## src/rtl/nese_dbg_pkg.sv

```systemverilog
// Shared encodings for the debug run controller: command opcodes, FSM states, datapath width.
package nese_dbg_pkg;

    localparam int DBG_W = 16;

    typedef enum logic [1:0] {
        OP_RUN    = 2'd0,
        OP_HALT   = 2'd1,
        OP_STEP   = 2'd2,
        OP_RUN_TO = 2'd3
    } cmd_op_e;

    typedef enum logic [1:0] {
        ST_HALTED   = 2'd0,
        ST_RUNNING  = 2'd1,
        ST_STEPPING = 2'd2,
        ST_RUNTO    = 2'd3
    } dbg_state_e;

endpackage

```

## src/rtl/debug_run_ctrl.sv

```systemverilog
// Debug run/halt/step/run-to controller driving the clk_int_matcher that gates the CPU clock.
// Optional completion counter enabled by defining DBG_HIT_COUNT_EN.
module debug_run_ctrl
    import nese_dbg_pkg::*;
(
    input  logic             clk_in,
    input  logic             rst,
    input  logic             cmd_valid,
    input  logic [1:0]       cmd_op,
    input  logic [DBG_W-1:0] cmd_arg,
    output logic             cmd_ready,
    output logic             cmd_err,
    input  logic [DBG_W-1:0] cpu_addr,
    output logic             mtch_active,
    output logic [DBG_W-1:0] mtch_int_a,
    output logic [DBG_W-1:0] mtch_int_b,
    input  logic             mtch_match,
    output logic             halted,
    output logic             done,
    output logic [DBG_W-1:0] hit_count
);

    dbg_state_e       state, state_d;
    cmd_op_e          op;
    logic [DBG_W-1:0] step_cnt, step_cnt_d;
    logic [DBG_W-1:0] int_b_d;
    logic             done_d, err_d;

    assign op        = cmd_op_e'(cmd_op);
    assign cmd_ready = 1'b1;

    // A matcher hit takes priority over a same-cycle HALT so the completion is still reported.
    always_comb begin
        state_d    = state;
        step_cnt_d = step_cnt;
        int_b_d    = mtch_int_b;
        done_d     = 1'b0;
        err_d      = 1'b0;
        case (state)
            ST_HALTED: begin
                if (cmd_valid) begin
                    case (op)
                        OP_RUN: state_d = ST_RUNNING;
                        OP_STEP: begin
                            if (cmd_arg != '0) begin
                                state_d    = ST_STEPPING;
                                step_cnt_d = '0;
                                int_b_d    = cmd_arg;
                            end else begin
                                done_d = 1'b1;
                            end
                        end
                        OP_RUN_TO: begin
                            state_d = ST_RUNTO;
                            int_b_d = cmd_arg;
                        end
                        default: ;
                    endcase
                end
            end
            ST_RUNNING: begin
                if (cmd_valid) begin
                    if (op == OP_HALT) state_d = ST_HALTED;
                    else               err_d   = 1'b1;
                end
            end
            ST_STEPPING: begin
                if (mtch_match) begin
                    state_d = ST_HALTED;
                    done_d  = 1'b1;
                end else if (cmd_valid && op == OP_HALT) begin
                    state_d = ST_HALTED;
                end else begin
                    step_cnt_d = step_cnt + 1'b1;
                    err_d      = cmd_valid;
                end
            end
            default: begin
                if (mtch_match) begin
                    state_d = ST_HALTED;
                    done_d  = 1'b1;
                end else if (cmd_valid && op == OP_HALT) begin
                    state_d = ST_HALTED;
                end else begin
                    err_d = cmd_valid;
                end
            end
        endcase
        // Halted means a forced 0==0 match, so both compare operands return to zero.
        if (state_d == ST_HALTED) begin
            step_cnt_d = '0;
            int_b_d    = '0;
        end
    end

    always_ff @(posedge clk_in or posedge rst) begin
        if (rst) begin
            state       <= ST_HALTED;
            step_cnt    <= '0;
            mtch_int_b  <= '0;
            mtch_active <= 1'b1;
            halted      <= 1'b1;
            done        <= 1'b0;
            cmd_err     <= 1'b0;
        end else begin
            state       <= state_d;
            step_cnt    <= step_cnt_d;
            mtch_int_b  <= int_b_d;
            mtch_active <= (state_d != ST_RUNNING);
            halted      <= (state_d == ST_HALTED);
            done        <= done_d;
            cmd_err     <= err_d;
        end
    end

    // In RUNTO the live address bus is compared directly so a hit is seen in the same cycle.
    always_comb begin
        mtch_int_a = '0;
        case (state)
            ST_STEPPING: mtch_int_a = step_cnt;
            ST_RUNTO:    mtch_int_a = cpu_addr;
            default:     mtch_int_a = '0;
        endcase
    end

`ifdef DBG_HIT_COUNT_EN
    always_ff @(posedge clk_in or posedge rst) begin
        if (rst) begin
            hit_count <= '0;
        end else if (done_d && hit_count != {DBG_W{1'b1}}) begin
            hit_count <= hit_count + 1'b1;
        end
    end
`else
    assign hit_count = '0;
`endif

endmodule
```

## config.mk

```make
export PLATFORM = ihp-sg13g2
export DESIGN_NAME = debug_run_ctrl
export DESIGN_NICKNAME = d
export VERILOG_FILES = /design/src/rtl/nese_dbg_pkg.sv /design/src/rtl/debug_run_ctrl.sv
export SDC_FILE = /design/constraint.sdc
export NUM_CORES = 1
export LEC_CHECK = 0
export BUFFER_PORTS_ARGS = -buffer_cell sg13g2_buf_2
export CAP_MARGIN = 20
export CORE_UTILIZATION = 46
export DETAILED_ROUTE_END_ITERATION = 12
export GPL_TIMING_DRIVEN = 1
export PLACE_DENSITY = 0.71
export SETUP_SLACK_MARGIN = 0.2
export SLEW_MARGIN = 20
export SYNTH_ARGS = -nofsm -noshare
export SYNTH_HDL_FRONTEND = slang
export SYNTH_SLANG_ARGS = --single-unit
```

## constraint.sdc

```tcl
create_clock -name clk_in -period 1.2 [get_ports clk_in]
set_input_delay 0.18 -clock clk_in [delete_from_list [all_inputs] [get_ports clk_in]]
set_output_delay 0.18 -clock clk_in [all_outputs]
set_load 0.005 [all_outputs]
```

== Word-level counts from Yosys, hierarchy flattened ==
Cells that the tools add are included.
Storage, ports and cells
  flip-flop bits (word level): 38
  latch bits: 0
  bits in writable memories: 0
  ROM bits: 0
  input port bits: 38
  output and inout bits: 53
  logic and storage cells: 63
  memories: 0
Operators by class
  $add $sub $neg: 1
  multiply operators: 0
  divide/modulo/power cells: 0
  order comparisons: 0
  eq/ne operators: 13
  shift operators: 0
  mux-type cells: 31
  bitwise operators: 0
  reduce and logical (&&, ||, !) cells: 11
Operators by type and width (count)
  16-bit two-way mux: 10
  16-bit one-hot mux with 2 select lines: 3
  16-bit by 1-bit adder with 16-bit output, second input constant: 1
  16-bit nonzero test: 1
  3-bit != test, second input constant: 5
  2-bit two-way mux: 6
  2-bit equality test, second input constant: 4
  1-bit two-way mux: 8
  2-bit logical NOT: 3
  2-bit one-hot mux with 3 select lines: 1
  6-bit AND reduction: 1
  3-bit nonzero test: 2
  2-bit by 1-bit equality test with 1-bit output, second input constant: 2
  1-bit one-hot mux with 2 select lines: 2
  2-bit one-hot mux with 2 select lines: 1
  4-bit AND reduction: 1
  2-bit nonzero test: 2
  3-bit by 2-bit != test with 1-bit output, second input constant: 1
  2-bit by 1-bit != test with 1-bit output, second input constant: 1
  1-bit logical AND: 1

== Depth between registers and ports, before layout ==
Gate-level depths: netlist of run 1.
  word-level depth: 8
  gate-level depth with buffers: 7
  mapped depth without buffers: 6

== Worst setup path after synthesis of run 1 ==
Ideal clock, no wire load.
  path type: register to register
  start: register step_cnt[4]
  end: register step_cnt[14]
  library setup time: 0.122 ns
  arrival: 0.879 ns
  required time: 1.078 ns
  slack: 0.199 ns
  stages on the path, launching flop included: 6
  buffers on the path: 0
  period minus slack after synthesis: 1.001 ns
  path through: dfrbpq_1 -> and4_1 -> and4_1 -> o21ai_1 -> nor2_1 -> mux2_1
Between the ends
  longest elaborated chain between the ends: 5
Ends and longest elaborated chain
  from (decl): line debug_run_ctrl.sv:25  | logic [DBG_W-1:0] step_cnt, step_cnt_d;
  from (signal assigned): line debug_run_ctrl.sv:107  | step_cnt <= step_cnt_d;
  16-bit by 1-bit adder with 16-bit output: line debug_run_ctrl.sv:74  | step_cnt_d = step_cnt + 1'b1;
  16-bit two-way mux: line debug_run_ctrl.sv:71  | end else if (cmd_valid && op == OP_HALT) begin
  16-bit two-way mux: line debug_run_ctrl.sv:68  | if (mtch_match) begin
  16-bit one-hot mux with 2 select lines: line debug_run_ctrl.sv:39  | case (state)
  16-bit two-way mux: line debug_run_ctrl.sv:90  | if (state_d == ST_HALTED) begin
No other way between the ends. The select of a mux whose other input is x is not followed.
A chain may end at the register's enable or synchronous reset.

== Final worst setup path of run 1 ==
  start: register state[0]
  end: register step_cnt[5]
Between the ends
  longest elaborated chain between the ends: 7
  elaborated cells between the ends (all ways): 21
  those cells by class: eq/ne (7); mux (10); reduce/logical (4)
Ends and longest elaborated chain
  from (decl): line debug_run_ctrl.sv:23  | dbg_state_e state, state_d;
  from (signal assigned): line debug_run_ctrl.sv:106  | state <= state_d;
  2-bit two-way mux: line debug_run_ctrl.sv:45  | if (cmd_arg != '0) begin
  2-bit one-hot mux with 3 select lines: line debug_run_ctrl.sv:42  | case (op)
  2-bit two-way mux: line debug_run_ctrl.sv:41  | if (cmd_valid) begin
  2-bit one-hot mux with 2 select lines: line debug_run_ctrl.sv:39
  2-bit logical NOT: line debug_run_ctrl.sv:90
  3-bit by 2-bit != test with 1-bit output (no line), or another cell as far along
  6-bit AND reduction (no line)
Several ways; a longest one is shown, not always the timed one.

==> summary by stage, run 1 <==
Flow run
The number of max-cap violations is 0.

STA
The post-route setup TNS is 0 ns. The number of hold-slack violations in the final timing report is 0. Setup repair after global routing could not meet its margin everywhere. On the final layout, the worst clock skew is 0.00537 ns. The max-slew violation count came to 0. The final critical path time including I/O delays and setup is 1.10 ns. The final setup violation count is 0. The max-fanout violation count is 0. The highest clock rate is 906 MHz. The worst-case headroom to the max-slew limit is 90.7%.

The transition at the pin with the smallest max-transition slack is 0.234 ns. Of the available clock period, the critical path in the final layout requires 91.9%.

Yosys
The largest total area in the synthesized netlist belongs to sg13g2_dfrbpq_1. The average size of a mapped cell is 15.1 µm². Among all flip-flop cells after synthesis, the most frequent one is sg13g2_dfrbpq_1. The number of distinct library cell variants in the gate-level netlist after synthesis is 36. The top cell type's share of synthesized area is 44.9%.

For this run, the number of Yosys warnings is 1. The number of standard cells after synthesis is 275. After synthesis the netlist holds a flip-flop and latch count of 38.

Sorting the synthesized cells by area gives the leading types as sg13g2_dfrbpq_1 (45%), sg13g2_nand2_1 (6.7%), sg13g2_a21oi_1 (5.7%), sg13g2_a22oi_1 (5.0%), sg13g2_buf_1 (4.2%). Of the synthesized area, sequential elements account for 44.9%. In this run the cell area of the synthesized design comes to 4150 µm².

Worst setup path
The critical path goes through buf_8 -> buf_1 -> a21oi_2 -> o21ai_1 -> buf_8 -> buf_16 -> or3_1 -> a21oi_2. By startpoint and endpoint, the worst setup path is classified as register to register. Across all register-to-register paths, the minimum setup slack is 0.1 ns. The slowest library cell on the worst path is sg13g2_dfrbpq_2. The arrival time reported for the critical path endpoint is 1.20 ns. The worst setup path is captured at a register. The worst endpoint required time is 1.30 ns. STA classifies the critical path startpoint as a register. For this run, the slowest stage of the critical path takes 0.20 ns. The maximum fanout encountered on the critical timing path is 7.

Place
The count of buffers added on input and output ports is 73. The global placer's final weighted congestion is 0.554. The estimated wirelength of the detail-placed design is 7320 µm.

Floorplan
The row count is 24. The flow inserted 0 tap cells. In this run the count of I/O pins placed on the die edge is 91. In this run the vertical extent of the chip is 130 µm. The area inside the core boundary is 8580 µm².

The total die area is 16900 µm². Measured along the x axis, the die boundary spans 130 µm. For this configuration, the core starts out at a cell density of 48.3%.

Clocking
The largest buffer count on any clock path is 2. The cell sitting at the root of the clock tree is a sg13g2_buf_4. The total CTS buffers is 9. TritonCTS built the clock tree.

The H-tree generated during clock tree synthesis spans 3 levels. Clock-pin slew was measured on the worst setup and hold paths at 0.04 ns. The clock reaches the later pin of the worst-skew pair after 0.22 ns. The cts-stage hold buffer count is 0. The number of clock sinks is 38.

Global route
The initial antenna violation count is 0. The total global routing overflow is 0. The first global-routing pass estimated 14700 µm of wire. The global router's overall resource usage is 7.51%.

Entering global routing, the biggest net connects 9 pins. The via count of the first global-routing pass came to 2364.

Route
The detailed-route wire length per cell is 23.9 µm. The DRC violation count after routing is 0. The detailed router placed 2301 vias in this run. The final antenna-violating net count is 0. In this run, the number of DRC markers left after iteration 0 of detailed routing was 123. The total wire length after detailed routing is 9620 µm. Using the TritonRoute via totals, the vias-per-cell ratio works out to 5.72. The first detailed-routing pass took 4 iterations.

Cells and area
The area taken by multi-input logic gates is 1930 µm². The number of filler cells placed in the layout is 435. Compared with the post-synthesis result, the final layout area differs by 34.1%.

In the final layout, flip-flops and latches occupy 1880 µm². 0 antenna diodes ended up in the layout. The number of nets in the layout is 440.

The post-layout utilization of the core is 64.8%. The proportion of layout cells with a drive suffix above 1 is 35.3%.

Power
For this design the static power due to leakage is 228 nW. The power density over cell area is 701 nW/µm². Across the VDD grid, the largest voltage drop is 8.57 mV.

Worst hold path
The min-delay analysis places its worst path in the category input port to register.

Run status
The run finished with clean final reports.
-- routing by layer --
metal	vias to the layer above	routed length, µm	track usage (%)
Metal1	1199	-	-
Metal2	1054	5060	18.8
Metal3	46	4320	12.1
Metal4	2	232	0
Metal5	-	11	0
-- what timing repair did --
item	in CTS	in global routing
endpoints found under the hold margin	0	0
pin swaps	25	22
gates cloned	0	0
endpoints found under the setup margin	47	51
setup buffers	17	5
gates resized for setup	36	23
-- critical path: cells and delay by family (launching register included) --
| family | cells | cell delay, ns |
|---|---|---|
| AOI/OAI and AO/OA | 3 | 0.30 |
| buffers and inverters | 4 | 0.34 |
| DFF | 1 | 0.20 |
| and+or+nand+nor | 1 | 0.15 |
-- cells in the mapped netlist (all sizes together), types with 3 or more instances --
master and count:
nand2b 18, a21oi 28, nor4 3, and2 6
mux2 4, nand2 39, buf 34, a22oi 19
o21ai 12, nor2b 4, nand3 19, dfrbpq 38
and4 4, nand4 3, nor2 15, a21o 3
or3 6, xnor2 4, inv 8
-- metrics by stage --
stage	total power (W)	instances	hold slack (ns)	area, µm²	setup slack (ns)
after global placement	0.00297	368	0.277	4920	0.0417
final	0.00390	402	0.153	5560	0.0968
after CTS	0.00379	397	0.143	5400	0.117
after global routing	0.00407	402	0.150	5560	0.0475
after detailed placement	0.00299	369	0.281	4920	0.0365
after floorplan	0.00266	290	0.274	4260	0.205
-- state kept, by name, indices dropped and copies added (netlist names) --
register / flops
cmd_err: 1
done: 1
halted: 1
mtch_active: 1
mtch_int_b: 16
state: 2
step_cnt: 16
-- layout by cell type (no fill, tap or decap), types with 2 or more instances in the layout --
cell,count
sg13g2_xnor2_1,4
sg13g2_buf_8,9
sg13g2_nand2_1,38
sg13g2_nor2b_2,2
sg13g2_and2_1,6
sg13g2_and4_1,4
sg13g2_nor2_2,4
sg13g2_a21o_1,2
sg13g2_a22oi_1,19
sg13g2_inv_1,8
sg13g2_nand2b_1,17
sg13g2_nand3_1,19
sg13g2_o21ai_1,12
sg13g2_tielo,16
sg13g2_dfrbpq_1,30
sg13g2_mux2_1,4
sg13g2_buf_2,84
sg13g2_buf_4,16
sg13g2_dfrbpq_2,8
sg13g2_nor2b_1,2
sg13g2_inv_2,2
sg13g2_nand4_1,3
sg13g2_buf_1,32
sg13g2_buf_16,3
sg13g2_a21oi_2,11
sg13g2_a21oi_1,17
sg13g2_nor4_1,3
sg13g2_nor2_1,11
sg13g2_or3_1,6
-- cells by family after synthesis --
| logic type | after synthesis | synth area share [%] |
|---|---|---|
| buffers and inverters | 42 | 9.72 |
| AOI/OAI and AO/OA | 63 | 15.3 |
| other | 2 | 0.350 |
| and+or+nand+nor | 121 | 26.2 |
| muxes | 4 | 1.75 |
| DFF | 38 | 44.9 |
| xor gates and xnor gates | 5 | 1.75 |
-- power breakdown --
group / switching, W / internal [W]
sequential: 0.0000718 / 0.00200
clock: 0.000286 / 0.000280
combinational: 0.000588 / 0.000669
-- final cells by class --
cell class	count	area share (%)
multi-input combinational	193	34.7
clock inverter	2	0.196
inverter	8	0.849
sequential	38	33.7
tie	17	2.22
clock buffer	9	2.35
timing repair buffer	135	26.0
-- path summary, 6_finish.rpt --
check	from	to	cells after the start
setup / recovery	state[0]	step_cnt[5]	8
hold / removal	cmd_arg[3]	mtch_int_b[3]	3
setup reg to reg	state[0]	step_cnt[5]	8
hold reg to reg	mtch_int_b[8]	mtch_int_b[8]	2
max in group asynchronous	rst	step_cnt[3]	5
min in group asynchronous	rst	mtch_int_b[13]	2
Power figures use the tool's default switching activity.
==> run 2, diff against run 1 <==
BUFFER_PORTS_ARGS = -buffer_cell sg13g2_buf_1   (was -buffer_cell sg13g2_buf_2)
PLACE_DENSITY = 0.74   (was 0.71)
SKIP_LAST_GASP = 1   (was unset)
==> summary by stage, run 2 (synthesis gave the netlist of run 1 again) <==
Run status
The flow ran to the end, and the final reports show no timing, DRC or antenna violations.

Route
After detailed routing, the number of vias per cell comes to 5.69. In this run the remaining antenna-violating nets after routing total 0. The detailed router finished its first iteration with 160 violations.

In the routed design, unresolved DRC markers number 0. The number of optimization iterations in the first detailed-route pass is 4. Across all layers, the routed design uses 2281 vias. The Metal4 wire length is 288 µm. The detailed-route wire length per cell is 23.9 µm. Summed over all layers, the routed wires come to 9590 µm.

Detailed routing placed a total of 3940 µm of wire on Metal3. The post-route Metal2 wirelength is 5360 µm.

Cells and area
With fillers left out, the area of the finished cells amounts to 5350 µm². The sequential cells in the finished layout cover a total of 1880 µm². The library cell used most frequently in the layout, excluding fill and tap cells, is sg13g2_buf_1. In the layout the commonest cells are sg13g2_buf_1 (92), sg13g2_nand2_1 (36), sg13g2_dfrbpq_1 (30). Of the cells placed in the final design, the portion with a size suffix greater than 1 is 21.4%. Relative to the synthesized area, the layout overhead comes to 28.9%. The number of nets in the layout is 439. The number of antenna diodes in the final layout is 0. The area taken by multi-input logic gates is 1950 µm². In the final layout, the registers with the most flip-flops are mtch_int_b x16, step_cnt x16, state x2.

Fill cells in the final layout number 454.

Floorplan
The die boundary width is 130 µm. The row count is 24. The number of I/O pins is 91.

The initial core utilization is 48.3%. The floorplan step set the die height to 130 µm. The area inside the core boundary is 8580 µm².

The die covers 16900 µm². Across the placement rows, the number of tap cells is 0.

Place
The congestion estimate from routability-driven global placement came to 0.526. Prior to clock tree synthesis, the placed netlist has a worst setup slack of 0.00280 ns. The number of port buffers is 73. The estimated wirelength of the detail-placed design is 7350 µm. The placed instance area is 4730 µm².

STA
The max-slew violation count is 0. Setup repair after global routing could not meet its margin everywhere. The highest clock rate is 929 MHz. The clock skew after layout is 0.00621 ns.

Measured against its own limit, the worst slew margin works out to 90.5%. Once routing completed, OpenROAD measured the worst setup slack at 0.123 ns. At the pin with the least slew margin, the transition time is 0.239 ns. The max-fanout violation count was 0. The final critical path takes up 89.7% of the cycle. The final setup violation count is 0. The number of hold-slack violations in the final timing report came to 0.

The final critical path time including I/O delays and setup is 1.08 ns. Summed over all failing endpoints, the final setup total negative slack is 0 ns.

Power
The static power due to leakage is 234 nW. Across the VDD grid, the largest voltage drop is 8.88 mV. The post-route total power is 0.00377 W. The power density over cell area is 706 nW/µm².

Global route
The global router's overall resource usage is 7.59%. The maximum number of pins on one net before global-route repair is 9. The initial antenna violation count is 0.

The first global-routing pass estimated 14500 µm of wire. The total global routing overflow is 0. The via count of the first global-routing pass was 2335.

Worst setup path
Walking the worst path, the cells encountered are and4_1 -> buf_1 -> and4_1 -> o21ai_1 -> nor2_1 -> mux2_1. The worst endpoint required time is 1.31 ns. On the worst path, the slowest cell contributes a delay of 0.19 ns.

Data arrives at the worst endpoint at 1.19 ns. The type of origin of the critical path is a register. Of all nets on the critical path, the largest fanout is 2. STA classifies the critical path endpoint as a register. The critical path class is register to register.

The slowest library cell on the worst path is sg13g2_and4_1. In this design, the critical path's most frequently occurring cell is sg13g2_and4_1.

Clocking
In this run the deepest clock path goes through 2 buffers. Clock tree synthesis inserted a total of 9 buffers. The cts-stage hold buffer count is 0. The tree built by TritonCTS fans out to 38 sinks. The clock latency reported for the late side of the worst-skew pair is 0.23 ns.

The total number of H-tree levels is 3. The post-CTS clock slew at the launch and capture registers of the worst setup and hold paths is 0.04 ns. The master cell of the clock root buffer is sg13g2_buf_4. TritonCTS built the clock tree.

Worst hold path
The class of the most critical hold timing path is input port to register.

Flow run
Across the run, the number of max-cap violations was 0.
## run 2: changes by cell type in the layout (fill, tap and decap cells not counted), moves of 2 or more
cell            delta
sg13g2_buf_1      +60
sg13g2_buf_2      -56
sg13g2_a21oi_1     -3
sg13g2_a21oi_2     +3
sg13g2_buf_16      -3
sg13g2_buf_4       -2
sg13g2_nand2_1     -2
sg13g2_nand2_2     +2
## run 2: repair_timing
item / 4_1_cts / 5_1_grt
gates resized for setup: 36 / 44
setup buffers: 13 / 7
setup endpoints to repair: 47 / 49
pin swaps: 24 / 42
## run 2: per-layer routing
layer / vias to the layer above / track usage, % / part of all wire [%]
Metal1: 1207 / - / -
Metal2: 1008 / 19.6 / 56
Metal3: 66 / 11.6 / 41
Metal4: 0 / 0.138 / 3.0
Metal5: - / 0 / 0
## run 2: worst max-delay path: cells and delay by family (launching register included)
kind	cells	cell delay, ns
flip-flops	1	0.18
AO/OA/AOI/OAI	1	0.08
multiplexers	1	0.17
buffers and inverters	1	0.10
AND/OR/NAND/NOR	3	0.44
## run 2: worst paths after layout
check / startpoint / endpoint / slack (ns) / depth (start not counted)
max: step_cnt[4] / step_cnt[14] / 0.12 / 6
min: cmd_arg[12] / mtch_int_b[12] / 0.14 / 3
max reg2reg: step_cnt[4] / step_cnt[14] / 0.12 / 6
min reg2reg: mtch_int_b[15] / mtch_int_b[15] / 0.28 / 2
max in group asynchronous: rst / step_cnt[5] / 0.69 / 3
min in group asynchronous: rst / state[0] / 0.20 / 2
## run 2: report_power, final
group	switching, W	internal (W)
combinational	0.000568	0.000570
sequential	0.0000739	0.00200
clock	0.000276	0.000279
## run 2: layout make-up
| class | instances | share of cell area (%) |
|---|---|---|
| clock buffer | 9 | 2.44 |
| clock inverter | 2 | 0.204 |
| inverter | 8 | 0.950 |
| multi-input combinational | 193 | 36.4 |
| sequential | 38 | 35.1 |
| tie | 17 | 2.31 |
| timing repair buffer | 134 | 22.6 |
## run 2: through the flow
stage               util (%)  cells  hold WS (ns)
global placement        55.2    370         0.275
CTS                     59.6    394         0.130
floorplan                  -    290         0.274
global route            62.3    401         0.126
detailed placement      55.2    370         0.278
finish                  62.3    401         0.143
==> run 3, diff against run 2 <==
CORE_ASPECT_RATIO = 0.7   (was unset)
CORE_UTILIZATION = 30   (was 46)
PLACE_DENSITY = unset   (was 0.74)
clock period = 0.9 ns   (was 1.2 ns; I/O delays follow)
==> summary by stage, run 3 (synthesis gave the netlist of run 1 again) <==
Place
The global placer's final weighted congestion is 0.498. The number of port buffers is 73. The placed instance area is 5170 µm².

The post-placement cell count is 405. Summed over all nets, the half-perimeter wirelength after detailed placement is 8180 µm.

STA
The worst-case headroom to the max-slew limit is 91.3%. The max-fanout violation count is 0. The final clock period utilization by the worst path is 117%. The worst setup slack after layout is -0.156 ns. For the pin with the worst max-slew slack, the measured transition is 0.218 ns. The max-slew violation count is 0.

Setup repair after global routing could not meet its margin everywhere. The worst path in the final design needs a cycle of 1.06 ns, including I/O delays and setup. Derived from the worst setup path, the maximum achievable clock frequency is 947 MHz. Clock skew on the completed layout was measured at 0.00378 ns. The final setup violation count is 51. The number of hold-slack violations in the final timing report is 0.

Power
The peak ir drop on the vdd network is 13.1 mV. In this run the static leakage power is 485 nW. Power spread over the standard cell area amounts to 996 nW/µm².

Floorplan
The number of I/O pins is 91. The total die area is 23400 µm². The row count is 25. The region available for standard cell placement spans 13200 µm².

The floorplan step set the die height to 133 µm. The die boundary width is 176 µm. The tapcell count is 0. The initial core utilization is 31.3%.

Clocking
The clock tree from TritonCTS is built. The H-tree was split into 3 levels. The total CTS buffers is 9.

The post-CTS clock slew at the launch and capture registers of the worst setup and hold paths is 0.03 ns. The clock latency reported for the late side of the worst-skew pair is 0.17 ns. The number of clock sinks is 38.

The master cell of the clock root buffer is sg13g2_buf_8. The largest buffer count on any clock path is 2.

Global route
The initial antenna violation count is 0. The first global-routing pass estimated 15900 µm of wire. The via count of the first global-routing pass is 2394.

The global router's overall resource usage is 6.04%. The total global routing overflow is 0. The maximum number of pins on one net before global-route repair is 9.

Worst setup path
On the critical path the largest part of the delay comes from compound AO/OA/AOI/OAI gates. The slowest library cell on the worst path is sg13g2_dfrbpq_2. The type of destination of the critical path is a register.

Traced cell by cell, the critical path runs through buf_8 -> a21o_2 -> o21ai_1 -> buf_4 -> nor2_1 -> mux2_1. Along the worst path, the maximum fanout reaches 8. The arrival time reported for the critical path endpoint is 1.11 ns. The type of origin of the critical path is a register. The number of buffer and inverter stages on the critical path is 2. The worst setup path is of the register to register kind. On the worst path, the slowest cell contributes a delay of 0.20 ns. STA puts the critical path data required time at 0.95 ns.

Cells and area
The finished cells cover 6260 µm². The number of antenna diodes in the final layout is 0. The largest registers in the layout are mtch_int_b x16, step_cnt x16, state x2. The final non-filler cell total is 440.

After the last flow step, the layout net total stands at 474. The library cell used most frequently in the layout, excluding fill and tap cells, is sg13g2_buf_1. The proportion of layout cells with a drive suffix above 1 is 28.9%. Leaving out fill and tap cells, the most frequent cells in the layout are sg13g2_buf_1 (116), sg13g2_nand2_1 (32), sg13g2_dfrbpq_1 (32).

Compared with the post-synthesis result, the final layout area differs by 50.9%.

Route
The final layout contains routed wiring with a total length of 10800 µm. The final antenna-violating net count is 0. Across all layers, the routed design uses 2403 vias. The pre-antenna-repair detailed-routing pass consisted of 4 iterations. The mean number of vias per cell is 5.46. For this block, the initial DRC count from the detailed router was 158. For this run, design rule violations remaining after detail routing come to 0. Dividing the detail-routed wire length by the instance count gives 24.6 µm.

Run status
The final reports fail on setup timing. The run finished, with violations left.

Flow run
The number of max-cap violations is 0.

Worst hold path
The class of the most critical hold timing path is input port to register.
run 3: metrics by stage:
step | power (W) | worst slack, ns | hold WS (ns) | util, % | setup TNS (ns)
after global placement | 0.00414 | -0.146 | 0.279 | 39.0 | -4.72
after detailed placement | 0.00417 | -0.167 | 0.280 | 39.0 | -5.70
after global routing | 0.00652 | -0.194 | 0.161 | 47.2 | -7.21
final | 0.00623 | -0.156 | 0.160 | 47.2 | -4.69
after floorplan | 0.00365 | -0.0625 | 0.247 | - | -1.15
after CTS | 0.00598 | -0.108 | 0.149 | 44.7 | -3.83
run 3: metal layers:
| layer | share of wire, % | global-route usage [%] | routed length [µm] | up-vias |
|---|---|---|---|---|
| Metal5 | 0 | 0 | 0 | - |
| Metal4 | 1.8 | 0 | 190 | 0 |
| Metal3 | 40 | 9.14 | 4360 | 35 |
| Metal2 | 58 | 15.8 | 6270 | 1090 |
| Metal1 | - | - | - | 1278 |
run 3: what timing repair did:
action | CTS | global route
setup buffers | 9 | 11
hold endpoints to repair | 0 | 0
gates resized for setup | 62 | 42
hold buffers | 0 | 0
pin swaps | 32 | 22
setup endpoints to repair | 54 | 54
run 3: power by group:
part           internal, W  switching, W
Clock             0.000790      0.000475
Sequential         0.00267     0.0000920
Combinational      0.00126      0.000940
run 3: area by class of cell:
type	instances	area, µm²
clock buffer	13	241
multi-input combinational	193	2080
timing repair buffer	169	1880
sequential	38	1870
fill	773	6990
inverter	8	52.6
tie	17	123
clock inverter	2	10.9
run 3: final timing paths:
path                                        to  cells past startpoint          start  slack [ns]
min in group asynchronous          step_cnt[7]                      2            rst        0.23
max in group asynchronous         step_cnt[14]                      3            rst        0.38
worst max register to register    step_cnt[14]                      6       state[0]       -0.16
worst min-delay path            mtch_int_b[12]                      3    cmd_arg[12]        0.16
worst max-delay path              step_cnt[14]                      6       state[0]       -0.16
worst min register to register   mtch_int_b[5]                      2  mtch_int_b[5]        0.28
run 3: worst register-to-register path: cells and delay by family, from the launching register on:
family                 cells  stage delay [ns]
AND/OR/NAND/NOR            1             0.05
multiplexers               1             0.11
buffers and inverters      2             0.27
flip-flops                 1             0.20
AO/OA/AOI/OAI              2             0.31
